**config.mk**
```make
export PLATFORM = asap7
export DESIGN_NAME = crc16_tx_sequencer
export DESIGN_NICKNAME = d
export VERILOG_FILES = /design/src/rtl/crc16_tx_sequencer.sv
export SDC_FILE = /design/constraint.sdc
export NUM_CORES = 1
export LEC_CHECK = 0
export BUFFER_PORTS_ARGS = -buffer_cell BUFx4_ASAP7_75t_R
export CAP_MARGIN = 10
export CORE_AREA = 1 1 9.3 9.5
export CORNER = TC
export CTS_CLUSTER_SIZE = 25
export DETAILED_ROUTE_END_ITERATION = 10
export DIE_AREA = 0 0 10.3 10.5
export PLACE_DENSITY = 0.85
export SYNTH_ARGS = -nofsm -noshare
export SYNTH_HDL_FRONTEND = slang
export SYNTH_SLANG_ARGS = --single-unit
```
**constraint.sdc**
```tcl
# times in ps, capacitances in fF
create_clock -name clk -period 374 [get_ports clk]
set_input_delay 37.4 -clock clk [delete_from_list [all_inputs] [get_ports clk]]
set_output_delay 37.4 -clock clk [all_outputs]
set_load 5 [all_outputs]
```
**src/rtl/crc16_tx_sequencer.sv**
```systemverilog
// rtl/crc16_tx_sequencer.sv - USB DATA packet serializer: PID, payload bytes LSB-first, inverted CRC16
module crc16_tx_sequencer #(
    parameter int MAX_BYTES = 64,
    parameter int LEN_W     = 7,
    parameter int STALL_MAX = 16
) (
    input  logic             clk,
    input  logic             rst,
    input  logic             start,
    input  logic [7:0]       pid,
    input  logic [LEN_W-1:0] payload_len,
    input  logic             byte_valid,
    input  logic [7:0]       byte_data,
    output logic             byte_ready,
    input  logic             bit_ready,
    output logic             bit_valid,
    output logic             bit_out,
    output logic             busy,
    output logic             done,
    output logic             err
);

    localparam int SC_W = $clog2(STALL_MAX + 1);
    localparam logic [LEN_W-1:0] MAX_LEN    = LEN_W'(MAX_BYTES);
    localparam logic [SC_W-1:0]  STALL_LAST = SC_W'(STALL_MAX - 1);

    typedef enum logic [2:0] {S_IDLE, S_PID, S_FETCH, S_DATA, S_CRC} state_t;

    state_t           state, state_nx;
    logic [7:0]       shreg, shreg_nx;
    logic [3:0]       bit_cnt, bit_cnt_nx;
    logic [LEN_W-1:0] len_cnt, len_nx;
    logic [SC_W-1:0]  stall_cnt, stall_nx;
    logic [15:0]      crc, crc_nx;
    logic             done_nx, err_nx;
    logic             bit_xfer, byte_xfer, fb;

    assign bit_valid  = (state == S_PID) || (state == S_DATA) || (state == S_CRC);
    assign byte_ready = (state == S_FETCH);
    assign busy       = (state != S_IDLE);
    assign bit_xfer   = bit_valid && bit_ready;
    assign byte_xfer  = byte_valid && byte_ready;
    assign fb         = shreg[0] ^ crc[15];

    // CRC bits go out inverted, MSB first, indexed so the register itself stays frozen
    always_comb begin
        bit_out = 1'b0;
        case (state)
            S_PID, S_DATA: bit_out = shreg[0];
            S_CRC:         bit_out = ~crc[4'd15 - bit_cnt];
            default:       bit_out = 1'b0;
        endcase
    end

    always_comb begin
        state_nx   = state;
        shreg_nx   = shreg;
        bit_cnt_nx = bit_cnt;
        len_nx     = len_cnt;
        stall_nx   = stall_cnt;
        crc_nx     = crc;
        done_nx    = 1'b0;
        err_nx     = 1'b0;
        case (state)
            S_IDLE: begin
                if (start) begin
                    if (payload_len > MAX_LEN) begin
                        err_nx = 1'b1;
                    end else begin
                        state_nx   = S_PID;
                        shreg_nx   = pid;
                        len_nx     = payload_len;
                        crc_nx     = 16'hFFFF;
                        bit_cnt_nx = '0;
                        stall_nx   = '0;
                    end
                end
            end
            S_PID: begin
                if (bit_xfer) begin
                    shreg_nx = {1'b0, shreg[7:1]};
                    if (bit_cnt == 4'd7) begin
                        bit_cnt_nx = '0;
                        state_nx   = (len_cnt != '0) ? S_FETCH : S_CRC;
                    end else begin
                        bit_cnt_nx = bit_cnt + 4'd1;
                    end
                end
            end
            S_FETCH: begin
                if (byte_xfer) begin
                    shreg_nx = byte_data;
                    stall_nx = '0;
                    state_nx = S_DATA;
                end else if (stall_cnt == STALL_LAST) begin
                    stall_nx = '0;
                    err_nx   = 1'b1;
                    state_nx = S_IDLE;
                end else begin
                    stall_nx = stall_cnt + SC_W'(1);
                end
            end
            S_DATA: begin
                if (bit_xfer) begin
                    crc_nx   = {crc[14:0], 1'b0} ^ (fb ? 16'h8005 : 16'h0000);
                    shreg_nx = {1'b0, shreg[7:1]};
                    if (bit_cnt == 4'd7) begin
                        bit_cnt_nx = '0;
                        len_nx     = len_cnt - LEN_W'(1);
                        state_nx   = (len_cnt != LEN_W'(1)) ? S_FETCH : S_CRC;
                    end else begin
                        bit_cnt_nx = bit_cnt + 4'd1;
                    end
                end
            end
            S_CRC: begin
                if (bit_xfer) begin
                    if (bit_cnt == 4'd15) begin
                        bit_cnt_nx = '0;
                        done_nx    = 1'b1;
                        state_nx   = S_IDLE;
                    end else begin
                        bit_cnt_nx = bit_cnt + 4'd1;
                    end
                end
            end
            default: state_nx = S_IDLE;
        endcase
    end

    always_ff @(posedge clk) begin
        if (rst) begin
            state     <= S_IDLE;
            shreg     <= '0;
            bit_cnt   <= '0;
            len_cnt   <= '0;
            stall_cnt <= '0;
            crc       <= 16'hFFFF;
            done      <= 1'b0;
            err       <= 1'b0;
        end else begin
            state     <= state_nx;
            shreg     <= shreg_nx;
            bit_cnt   <= bit_cnt_nx;
            len_cnt   <= len_nx;
            stall_cnt <= stall_nx;
            crc       <= crc_nx;
            done      <= done_nx;
            err       <= err_nx;
        end
    end

endmodule

```
==> impl.org, run 1 <==
** Logic synthesis
- Number of distinct standard cells referenced by the synthesized netlist :: 40
- For this run, the number of Yosys warnings is 1.
- Syn Nets :: 377
- Summed over all instances, the cell type with the most area after synthesis is DFFHQNx1_ASAP7_75t_R.
- Of the post-synthesis cell area, the dominant cell type holds 30.97%.
- In the synthesized netlist, the cells that appear most often are DFFHQNx1_ASAP7_75t_R (45), INVx1_ASAP7_75t_R (33), NAND2x1_ASAP7_75t_R (32).
- Most frequently used flop master after synthesis :: DFFHQNx1_ASAP7_75t_R
- Portion of the post-synthesis area used by sequential elements :: 30.97%
- Area of the mapped netlist :: 42.37 sq um
- Sorting the synthesized cells by area gives the leading types as DFFHQNx1_ASAP7_75t_R (31%), NAND2x1_ASAP7_75t_R (6.6%), AO21x1_ASAP7_75t_R (6.2%).
- Async S/R FF share, synth :: 0%
- Number of standard cells after synthesis :: 349
- Synthesized area per cell :: 0.1214 sq um
- Most common cell in the synthesized netlist :: DFFHQNx1_ASAP7_75t_R
- Flip-flop and latch count after synthesis :: 45

** Worst setup path
- Endpoint of the worst setup timing path :: bit_out
- The worst register-to-register path has a depth of 5.
- Tracing the worst setup path back leads to its startpoint at bit_cnt[1].
- The worst setup path is launched from a flop.
- Across all register-to-register paths, the minimum setup slack is 64 ps.
- Cell with the biggest individual delay on the critical path :: DFFHQNx1_ASAP7_75t_R
- Worst-path fanout max :: 9
- The endpoint identified for the worst register-to-register timing path is len_cnt[0].
- Worst EP arrival :: 320 ps
- The worst setup path is of the reg -> out kind.
- CP Depth :: 6
- STA puts the critical path data required time at 337 ps.
- Largest delay share family, worst path :: flip-flops
- STA classifies the critical path endpoint as a primary output.
- Critical Path, Cell by Cell :: INVx1 -> OA211x2 -> OR3x1 -> AND4x1 -> AOI211x1 -> BUFx4
- On the worst path, the slowest cell contributes a delay of 86 ps.
- Number of buffer and inverter instances along the worst setup path :: 2
- Startpoint of the lowest-slack register-to-register path :: state[0]

** Place
- The count of buffers added on input and output ports is 33.
- Setup slack at placement :: 67.36 ps
- Global placer's final weighted congestion :: 0.5465
- Detailed placement ended at an HPWL of 563.3 microns.

** Flow run
- Max-cap violations in this run came to 0.

** Power and ir drop
- Across the VDD grid, the largest voltage drop is 2825 uV.
- P_leak :: 0.04227 uW
- The completed layout was analyzed and its total power is 488.0 uW.
- Power spread over the standard cell area amounts to 10,430 mW/mm^2.

** Finish
- Compared with the post-synthesis result, the final layout area differs by 10.39%.
- The post-route netlist has 31.55% of its cells at a drive strength greater than 1.
- The number of antenna diodes in the final layout is 0.
- Layout net count :: 401
- Final Util :: 67.64%
- After filler insertion, the fill cell instance count of the layout stands at 377.

** Worst hold path
- The worst hold path begins at bit_ready.
- Class of the worst hold path :: in -> reg

** Floorplanning
- The floorplan has 31 rows.
- Die outline width :: 10.30 microns
- Initial standard-cell utilization of the core :: 61.27%
- The floorplan step defined a die boundary enclosing 108.2 sq um.
- Area of the core region :: 69.15 sq um
- From bottom edge to top edge, the die measures 10.50 microns.
- Top-Level Pins :: 34

** STA
- Transition time of the tightest slew-check pin :: 116.4 ps
- Final min period :: 357.1 ps
- Hold Fails Final Rpt :: 0
- Final critical-path share of the clock period :: 95.48%
- Max Clk Rate :: 2800 MHz
- Worst slew slack as a fraction of its limit :: 63.63%
- Setup slack on the critical path of the routed design comes to 16.89 ps.
- RSZ-0062 raised after global routing :: no
- Setup Total Neg Slack :: 0 ps
- The max-slew violation total from the final report was 0.
- Hold Slack :: 6.297 ps
- Setup-failing EPs final :: 0
- Final setup skew :: 6.168 ps

** Clock network
- CTS-repair resized insts :: 0
- Counting along the longest clock path gives a buffer depth of 2.
- Latest clock arrival within the worst-skew pair :: 57 ps
- H-tree depth :: 2
- Clock tree synthesis inserted a total of 5 buffers.
- TritonCTS built the clock tree.
- Counting every sink on the clock net gives 45.
- Post-CTS Hold Fix Bufs :: 0
- Clock Pin Slew Worst Setup and Hold Paths :: 41 ps
- Cell at the root of the clock tree :: BUFx2_ASAP7_75t_R

** Routing
- Number of iterations in the first detailed-routing pass :: 3
- Remaining routing DRC violations :: 0
- The detailed router placed 3,174 vias in this run.
- Antenna violation net count after detailed routing :: 0
- After detailed routing, the total wire length is 776 microns.
- Dividing the detail-routed wire length by the instance count gives 1.780 microns.
- The detailed router finished its first iteration with 65 violations.
- Using the TritonRoute via totals, the vias-per-cell ratio works out to 7.280.

** Status
- Outcome :: finished clean

** Global route
- Overall track demand over capacity in global routing :: 8.898%
- Entering global routing, the biggest net connects 33 pins.
- First-pass GRT wire length :: 1293 microns
- Summed over all layers, the global routing overflow is 0.
- The number of global-route vias before repair was 2,986.
[cells by family (layout without fill, tap and decap cells)]
group,count (synthesis),in the layout,synth area share [%]
buf+inv,57,82,8.328
xor+xnor,3,3,1.136
simple gates,135,135,29.94
compound gates,109,109,29.63
flops,45,45,30.97
[registers in the layout, summed over array words and instances, names as in the netlist]
| signal | flops |
|---|---|
| crc | 16 |
| state | 3 |
| shreg | 8 |
| len_cnt | 7 |
| err | 1 |
| stall_cnt | 5 |
| done | 1 |
| bit_cnt | 4 |
[layout make-up]
| class | instances | area, sq um | area share [%] |
|---|---|---|---|
| repair buffers | 40 | 3.980 | 8.510 |
| multi-input cells | 247 | 25.72 | 54.99 |
| well taps | 62 | 1.808 | 3.865 |
| clock inverters | 1 | 0.07290 | 0.1559 |
| flip-flops and latches | 45 | 13.12 | 28.05 |
| clock buffers | 7 | 0.5540 | 1.185 |
| inverters | 34 | 1.516 | 3.242 |
[metrics by stage]
stage	cell area, sq um	cells
after floorplan	42.37	349
after global routing	46.77	436
final	46.77	436
after global placement	46.06	427
after detailed placement	46.06	427
after CTS	46.69	435
[per-layer routing]
metal	up-vias	wire length, microns	GRT usage, %
M1	1289	-	-
M2	1702	309	20.69
M3	159	378	17.63
M4	24	66	2.498
M5	0	21	2.379
M6	0	0	0
M7	-	0	0
[worst min-delay path by stage]
| stage | endpoint | slack [ps] | depth (start not counted) |
|---|---|---|---|
| after detailed placement | stall_cnt[4] | 54 | 1 |
| after global placement | stall_cnt[4] | 55 | 1 |
| final | done | 6 | 2 |
| after CTS | done | 5 | 2 |
| after global routing | done | 4 | 2 |
| after floorplan | done | 40 | 1 |
[timing repair]
| action | 4_1_cts | 5_1_grt |
|---|---|---|
| setup buffers | 0 | 1 |
| endpoints found under the setup margin | 0 | 1 |
| hold endpoints to repair | 0 | 0 |
[power by group]
part	switching, uW	internal, uW	leakage (uW)	total (uW)
combinational	126	101	0.0318	227
clock	46.5	22.2	0.000622	68.7
sequential	20.4	172	0.00981	192
total	193	295	0.0423	488
[layout by cell type (no fill, tap or decap), drive strengths merged]
cell type  count
BUF           47
DFFHQN        45
INV           35
NAND2         35
AO21          30
AND3          24
OA211         20
OR3           20
AOI21         17
AND2          15
AND4          14
NOR2          14
OA21          13
OAI21          8
AO32           7
OR2            5
AOI211         4
AND5           3
OR4            3
XNOR2          2
AO22           2
OA221          2
AOI221         2
OA22           1
OAI22          1
OA222          1
AO31           1
NAND3          1
NOR3           1
XOR2           1
Note: power is estimated with default switching activity, not from simulation.
==> run 2: changes to the inputs <==
--- a/config.mk
+++ b/config.mk
@@ -5,13 +5,14 @@
 export SDC_FILE = /design/constraint.sdc
 export NUM_CORES = 1
 export LEC_CHECK = 0
+export ABC_AREA = 1
 export BUFFER_PORTS_ARGS = -buffer_cell BUFx4_ASAP7_75t_R
 export CAP_MARGIN = 10
-export CORE_AREA = 1 1 9.3 9.5
+export CORE_AREA = 1.5 1.5 10.1 10.3
 export CORNER = TC
 export CTS_CLUSTER_SIZE = 25
 export DETAILED_ROUTE_END_ITERATION = 10
-export DIE_AREA = 0 0 10.3 10.5
+export DIE_AREA = 0 0 11.6 11.8
 export PLACE_DENSITY = 0.85
 export SYNTH_ARGS = -nofsm -noshare
 export SYNTH_HDL_FRONTEND = slang
==> run 2 against run 1 <==
  * Sequential power is 49% higher
  * Synthesized area is 7.3% higher
  * Combinational power is 140% higher
  * Critical path depth is 2 higher
  * Hold slack worse by 1.1 ps
  * Sequential cell count stayed put
  * Non-clock buffer count stayed put
  * Worst setup slack better by 1.6 ps
  * First-iteration DRC count is 12% lower
  * Die area is 27% higher
==> impl.org, run 2 <==
** Worst setup path
- Cell with the biggest individual delay on the critical path :: DFFHQNx2_ASAP7_75t_R
- Worst Path Required :: 337 ps
- In this run the worst setup path begins at bit_cnt[0].
- The worst setup path is captured at a primary output.
- Worst stage delay on the critical path :: 82 ps
- End of the worst register-to-register path :: shreg[2]
- Crit Path Class :: reg -> out
- Worst EP arrival :: 318 ps
- Together, buffers and inverters on the worst path number 2.
- In this run the worst path has a maximum fanout of 7.
- Startpoint of the lowest-slack register-to-register path :: state[2]
- Traced cell by cell, the critical path runs through NOR2x1 -> INVx1 -> OA21x2 -> NAND2x1 -> OAI21x1 -> OAI21x1 -> OAI21x1 -> BUFx4.
- The number of cells on the worst reg-to-reg path is 8.
- The worst setup path is launched from a flop.
- Cell occurring most often along the worst timing path :: OAI21x1_ASAP7_75t_R
- On the critical path the largest part of the delay comes from flip-flops.
- Flop2flop setup slack :: 46 ps

** Routing
- Count of vias placed by the detailed router :: 3,131
- In this run the top signal layer used is M5.
- Per-cell via count in the routed design :: 6.733
- After detailed routing, the average wire length per cell comes to 1.703 microns.
- Number of iterations in the first detailed-routing pass :: 4
- Drt initial violations :: 57
- Remaining routing DRC violations :: 0
- M4 WL :: 54 microns
- Antenna violation net count after detailed routing :: 0
- The detailed router put a total of 300 microns of wire on M2.
- Summed over all layers, the routed wires come to 792 microns.
- Sum of M3 wire segment lengths after detailed routing :: 393 microns

** Logic synthesis
- A synthesized cell averages 0.1235 sq um.
- Fraction of synthesized cell area taken by the top area cell type :: 28.87%
- Summing every instance area after synthesis gives 45.45 sq um.
- Portion of the post-synthesis area used by sequential elements :: 28.87%
- For this run, the number of Yosys warnings is 1.
- After synthesis, the share of flip-flops with an asynchronous set or reset is 0%.
- In this run, distinct cell masters in the synthesized netlist total 30.
- After synthesis the netlist holds a flip-flop and latch count of 45.
- The most common cell in the synthesized netlist is NAND2x1_ASAP7_75t_R.
- Most frequently used flop master after synthesis :: DFFHQNx1_ASAP7_75t_R
- Syn Nets :: 396
- Library cell with the largest summed area after synthesis :: DFFHQNx1_ASAP7_75t_R
- In the synthesized netlist, the number of instances is 368.
- Sorting the synthesized cells by how often they occur yields NAND2x1_ASAP7_75t_R (48), OAI21x1_ASAP7_75t_R (46), DFFHQNx1_ASAP7_75t_R (45).
- After synthesis, the cell types taking the most area are DFFHQNx1_ASAP7_75t_R (29%), OAI21x1_ASAP7_75t_R (12%), AOI21x1_ASAP7_75t_R (11%).

** Power and ir drop
- Per report_power, the clock group accounts for 9.9% of the total.
- In this run switching power makes up 47.18% of total power.
- The worst-case IR drop observed on VDD is 4665 uV.
- Dividing total power by cell area gives a power density of 18,280 mW/mm^2.
- After layout, the design draws a total of 924.9 uW.
- The internal power of the cells totals 488.5 uW.
- Summed over all nets, the switching power comes to 436.4 uW.
- Fraction of power consumed by sequential logic :: 30.9%
- Combinational logic burns 59.1% of the power.
- P_leak :: 0.04185 uW

** Global route
- The number of global-route vias before repair came to 3,088.
- Overall track demand over capacity in global routing :: 7.375%
- The first global-routing pass estimated 1334 microns of wire.
- For this run the aggregate overflow at the end of global routing stands at 0.
- Maximum number of pins on one net before global-route repair :: 32

** Floorplanning
- FP Rows :: 32
- The core region is 74.18 sq um.
- The die is 11.60 microns wide.
- Die height :: 11.80 microns
- The floorplan step defined a die boundary enclosing 136.9 sq um.
- For this configuration, the core starts out at a cell density of 61.26%.
- During I/O placement, the number of pins put on the boundary was 34.

** STA
- Setup repair after global routing left no endpoint under its margin.
- The worst path uses 95.07% of the clock period.
- Clock skew on the completed layout was measured at 5.932 ps.
- Worst slew slack as a fraction of its limit :: 53.44%
- Hold Slack :: 5.160 ps
- Number of pins with negative max-slew slack in the final report :: 0
- Setup Total Neg Slack :: 0 ps
- Based on the critical path, the design can be clocked at up to 2813 MHz.
- Hold Fails Final Rpt :: 0
- At the pin with the least slew margin, the transition time is 149.0 ps.
- Post-layout worst setup margin :: 18.45 ps
- Setup-failing EPs final :: 0
- The worst path in the final design needs a cycle of 355.5 ps, including I/O delays and setup.

** Worst hold path
- Worst Hold Endpoint :: done
- In this run the most critical hold path is launched from bit_ready.
- The worst hold path passes through 2 cells.
- Class of the worst hold path :: in -> reg

** Finish
- Antenna Cells :: 0
- The register with the most flip-flops in the layout has 16 of them.
- Ranked by flip-flop count, first place goes to crc.
- Area growth from synthesis to layout :: 11.36%
- The net count of the finished layout is 428.
- Cells with a size suffix above 1 make up 24.94% of the layout.
- After the flow finishes, the layout carries non-filler instances totaling 465.
- The library cell used most frequently in the layout, excluding fill and tap cells, is NAND2x1_ASAP7_75t_R.
- Registers with the most flip-flops :: crc (16), shreg (8), len_cnt (7)
- The filler cells instantiated in the layout total 405.
- Highest-count cells in the layout ignoring fill and taps :: NAND2x1_ASAP7_75t_R (48), OAI21x1_ASAP7_75t_R (46), AOI21x1_ASAP7_75t_R (44), DFFHQNx1_ASAP7_75t_R (44), INVx1_ASAP7_75t_R (39)

** Place
- In this run the tool buffered the top-level ports with 33 buffer cells.
- The number of placed instances, taps included, is 455.
- HPWL Detailed :: 627.3 microns
- Setup slack at placement :: 50.64 ps
- Routability-driven placement finished with a final weighted congestion of 0.5411.

** Clock network
- Clock-pin slew was measured on the worst setup and hold paths at 44 ps.
- The tree is rooted in a BUFx2_ASAP7_75t_R.
- Buffer levels on the longest clock path :: 2
- Latest clock arrival within the worst-skew pair :: 57 ps
- Post-CTS Hold Fix Bufs :: 0
- In this run, CTS created clock tree buffers numbering 5.
- TritonCTS built the clock tree.
- H-tree depth :: 2
- Sink count of the clock tree :: 45

** Status
- Outcome :: finished clean

** Flow run
- Total of max-cap violations :: 0
[run 2: repair_timing]
| item | in CTS | in global routing |
|---|---|---|
| setup buffers | 0 | 2 |
| hold endpoints to repair | 0 | 0 |
| gates resized for setup | 0 | 2 |
| setup endpoints to repair | 0 | 1 |
[run 2: cell type report]
type | count | area (sq um) | area share (%)
timing repair buffer | 40 | 3.980 | 7.865
inverter | 43 | 2.027 | 4.005
sequential | 45 | 13.14 | 25.96
multi-input combinational | 265 | 28.65 | 56.61
tap | 64 | 1.866 | 3.688
clock buffer | 8 | 0.9477 | 1.873
[run 2: worst max path at each step]
stage / endpoint / cells after the start
CTS: bit_out / 8
detailed placement: shreg[2] / 8
finish: bit_out / 8
global placement: shreg[2] / 8
floorplan: shreg[0] / 9
global route: bit_out / 8
[run 2: logic make-up (layout without fill, tap and decap cells)]
logic type	count (synthesis)	count (layout)	share of synthesized area (%)
AOI/OAI and AO/OA	131	131	32.60
and+or+nand+nor	127	127	27.98
buffers and inverters	58	91	8.085
xor gates and xnor gates	7	7	2.470
DFF	45	45	28.87
[run 2: per-stage QoR]
stage / cell area [sq um] / util, %
after floorplan: 45.45 / -
after CTS: 50.40 / 67.94
after global routing: 50.61 / 68.22
after detailed placement: 49.46 / 66.67
after global placement: 49.46 / 66.67
final: 50.61 / 68.22
[run 2: metal layers]
metal,track usage (%),vias up
M6,0,0
M4,1.765,35
M5,2.881,0
M3,15.43,129
M1,-,1282
M2,15.73,1685
M7,0,-
[run 2: power groups by stage]
| stage | combinational, uW | sequential (uW) | clock [uW] |
|---|---|---|---|
| 2_1_floorplan | 517 | 285 | 0 |
| 3_3_place_gp | 535 | 294 | 0 |
| 3_5_place_dp | 543 | 294 | 0 |
| 4_1_cts | 544 | 287 | 92.4 |
| 5_1_grt | 571 | 290 | 96.0 |
| 6_report | 547 | 286 | 91.7 |
==> run 3: changes to the inputs <==
--- a/config.mk
+++ b/config.mk
@@ -6,7 +6,7 @@
 export NUM_CORES = 1
 export LEC_CHECK = 0
 export ABC_AREA = 1
-export BUFFER_PORTS_ARGS = -buffer_cell BUFx4_ASAP7_75t_R
+export BUFFER_PORTS_ARGS = -buffer_cell BUFx3_ASAP7_75t_R
 export CAP_MARGIN = 10
 export CORE_AREA = 1.5 1.5 10.1 10.3
 export CORNER = TC
==> run 3 against run 2 <==
  * Sequential power is essentially flat
  * Via count shrank 1.3%
  * Final cell count shrank 0.86%
  * Hold slack lost 3.2 ps
  * Count of clock-buffer cells in the layout is the same
  * First-iteration DRC count grew 12%
==> impl.org, run 3 (synthesis results as in run 2) <==
** Power and ir drop
- In this run, the combinational gates consume 58.8% of the power.
- In this run, the clock network consumes 10.0% of the power.
- Fraction of power consumed by sequential logic :: 31.2%
- Ratio of total power to cell area :: 18,420 mW/mm^2
- The analysis attributes to net switching a power of 434.7 uW.
- Internal power :: 483.3 uW
- In this run the static leakage power is 0.04068 uW.
- Max IR drop VDD :: 4375 uV
- Switching fraction of total power :: 47.35%

** STA
- Hold Fails Final Rpt :: 0
- Number of pins with negative max-slew slack in the final report :: 0
- Setup repair after global routing left no endpoint under its margin.
- Final critical-path share of the clock period :: 96.07%
- Counting I/O delays and the setup requirement, the final critical path takes 359.3 ps.
- Measured against its own limit, the worst slew margin works out to 51.88%.
- Transition time of the tightest slew-check pin :: 154.0 ps
- Max Clk Rate :: 2783 MHz
- On the final layout, the worst clock skew is 5.064 ps.
- Setup violations remaining at the end of the flow were counted as 0.
- Adding up every negative setup slack in the final design gives 0 ps.

** Worst hold path
- In this run the most critical hold path is launched from bit_ready.
- Instance count along the most critical hold path :: 2
- The tightest min-delay check is of the in -> reg type.
- Worst Hold Endpoint :: done

** Clock network
- Latest clock arrival within the worst-skew pair :: 56 ps
- Total clock buffers created by CTS :: 5
- In this run, post-CTS hold repair placed 0 buffers.
- Sink count of the clock tree :: 45
- In this run the deepest clock path goes through 2 buffers.
- H-tree depth :: 2
- After clock tree synthesis, the clock-pin slew on the worst setup and hold paths is 41 ps.
- TritonCTS built the clock tree.
- The tree is rooted in a BUFx2_ASAP7_75t_R.

** Floorplanning
- Die outline width :: 11.60 microns
- Die height :: 11.80 microns
- The core region is 74.18 sq um.
- FP Rows :: 32
- 34 I/O pins were placed.
- Once the floorplan was initialized, standard cells occupied 61.26% of the core.
- The floorplan step defined a die boundary enclosing 136.9 sq um.

** Finish
- 0 antenna diodes ended up in the layout.
- Of the cells placed in the final design, the portion with a size suffix greater than 1 is 24.18%.
- Counting the fill cells in the layout gives 393.
- Highest-count cells in the layout ignoring fill and taps :: NAND2x1_ASAP7_75t_R (48), OAI21x1_ASAP7_75t_R (46), AOI21x1_ASAP7_75t_R (44), DFFHQNx1_ASAP7_75t_R (44), INVx1_ASAP7_75t_R (39)
- Area taken by multi-input logic gates :: 28.65 sq um
- Final Util :: 67.18%
- Compared with the post-synthesis result, the final layout area differs by 9.656%.
- Largest register FFs :: 16
- The sequential cells in the finished layout cover a total of 13.14 sq um.
- crc holds more flip-flops than any other register.
- Most frequent standard cell in the layout excluding fill and tap cells :: NAND2x1_ASAP7_75t_R
- Layout net count :: 424
- The largest registers in the layout are crc (16), shreg (8), len_cnt (7).

** Worst setup path
- The critical path is of the reg -> out type.
- CP Depth :: 8
- Worst Path Required :: 337 ps
- Worst EP arrival :: 322 ps
- The endpoint identified for the worst register-to-register timing path is crc[1].
- Cell with the biggest individual delay on the critical path :: DFFHQNx2_ASAP7_75t_R
- Counting stages on the worst path, the most repeated cell is OAI21x1_ASAP7_75t_R.
- STA classifies the critical path endpoint as a primary output.
- Kind of start point of the critical path :: flop
- Worst stage delay on the critical path :: 90 ps
- Critical Path, Cell by Cell :: NOR2x1 -> INVx1 -> OA21x2 -> NAND2x1 -> OAI21x1 -> OAI21x1 -> OAI21x1 -> BUFx3
- Measured in cells, the most critical reg-to-reg path has a length of 8.
- Together, buffers and inverters on the worst path number 2.
- Largest delay share family, worst path :: flip-flops
- Worst-path fanout max :: 10
- Flop2flop setup slack :: 40 ps
- The worst register-to-register path begins at state[2].

** Flow run
- Total of max-cap violations :: 0

** Status
- The run finished with clean final reports.

** Global route
- Overall track demand over capacity in global routing :: 7.334%
- Overall overflow remaining after global route :: 0
- Via count of the first global-routing pass :: 3,058
- The first global-routing pass estimated 1343 microns of wire.
- Maximum number of pins on one net before global-route repair :: 32

** Place
- HPWL Detailed :: 617.8 microns
- Total of buffers placed on input and output ports :: 33
- At the end of routability-driven placement, the weighted congestion stood at 0.5724.

** Routing
- The detail route stage leaves a number of antenna-violating nets equal to 0.
- For this run, design rule violations remaining after detail routing come to 0.
- Mean routed wirelength per cell :: 1.705 microns
- Drt initial violations :: 64
- Count of vias placed by the detailed router :: 3,090
- Number of iterations in the first detailed-routing pass :: 4
- Using the TritonRoute via totals, the vias-per-cell ratio works out to 6.703.
- The final layout contains routed wiring with a total length of 786 microns.
==> run 3: final cells by class <==
| class | count | area share (%) |
|---|---|---|
| repair buffers | 36 | 6.437 |
| multi-input cells | 265 | 57.49 |
| inverters | 43 | 4.067 |
| flip-flops and latches | 45 | 26.36 |
| clock buffers | 8 | 1.902 |
| well taps | 64 | 3.745 |
==> run 3: timing repair <==
item                                    CTS  global route
gates resized for setup                   0             2
setup buffers                             0             0
endpoints found under the setup margin    0             1
==> run 3: worst reg2reg max path, stage by stage (launching register included) <==
cell and delay (ps):
DFFHQNx1_ASAP7_75t_R 85, NAND2x2_ASAP7_75t_R 28, NOR2x2_ASAP7_75t_R 32, INVx6_ASAP7_75t_R 17, AOI21x1_ASAP7_75t_R 45, NOR2x2_ASAP7_75t_R 42, BUFx6f_ASAP7_75t_R 42, AOI21x1_ASAP7_75t_R 26
OAI21x1_ASAP7_75t_R 16
==> run 3: worst max-delay path by stage <==
stage	from	slack [ps]	endpoint
after floorplan	state[1]	74	shreg[0]
after global placement	state[2]	57	crc[14]
after detailed placement	state[1]	47	crc[12]
after CTS	bit_cnt[0]	0.4	bit_out
after global routing	bit_cnt[0]	2	bit_out
final	bit_cnt[0]	15	bit_out
==> run 3: metrics by stage <==
step	std cells	worst slack, ps	hold slack (ps)	cell area [sq um]	total power, uW
after floorplan	368	74.28	54.49	45.45	801.9
after global placement	453	56.97	56.76	48.86	824.6
after detailed placement	453	46.99	57.64	48.86	833.4
after CTS	461	0.4383	1.823	49.81	918.4
after global routing	461	1.551	0.09733	49.83	949.9
final	461	14.69	1.947	49.83	918.0
==> run 3: power groups by stage <==
stage                     Clock, uW  Combinational (uW)  Sequential, uW
after CTS                      91.7                 541             286
after detailed placement          0                 539             294
after floorplan                   0                 517             285
after global routing           95.3                 564             290
after global placement            0                 532             293
final                          91.6                 540             286
==> run 3: routing by layer <==
layer	routed length, microns	track usage (%)
M2	303	15.65
M3	390	15.34
M4	48	1.765
M5	43	2.850
M6	0	0
M7	0	0
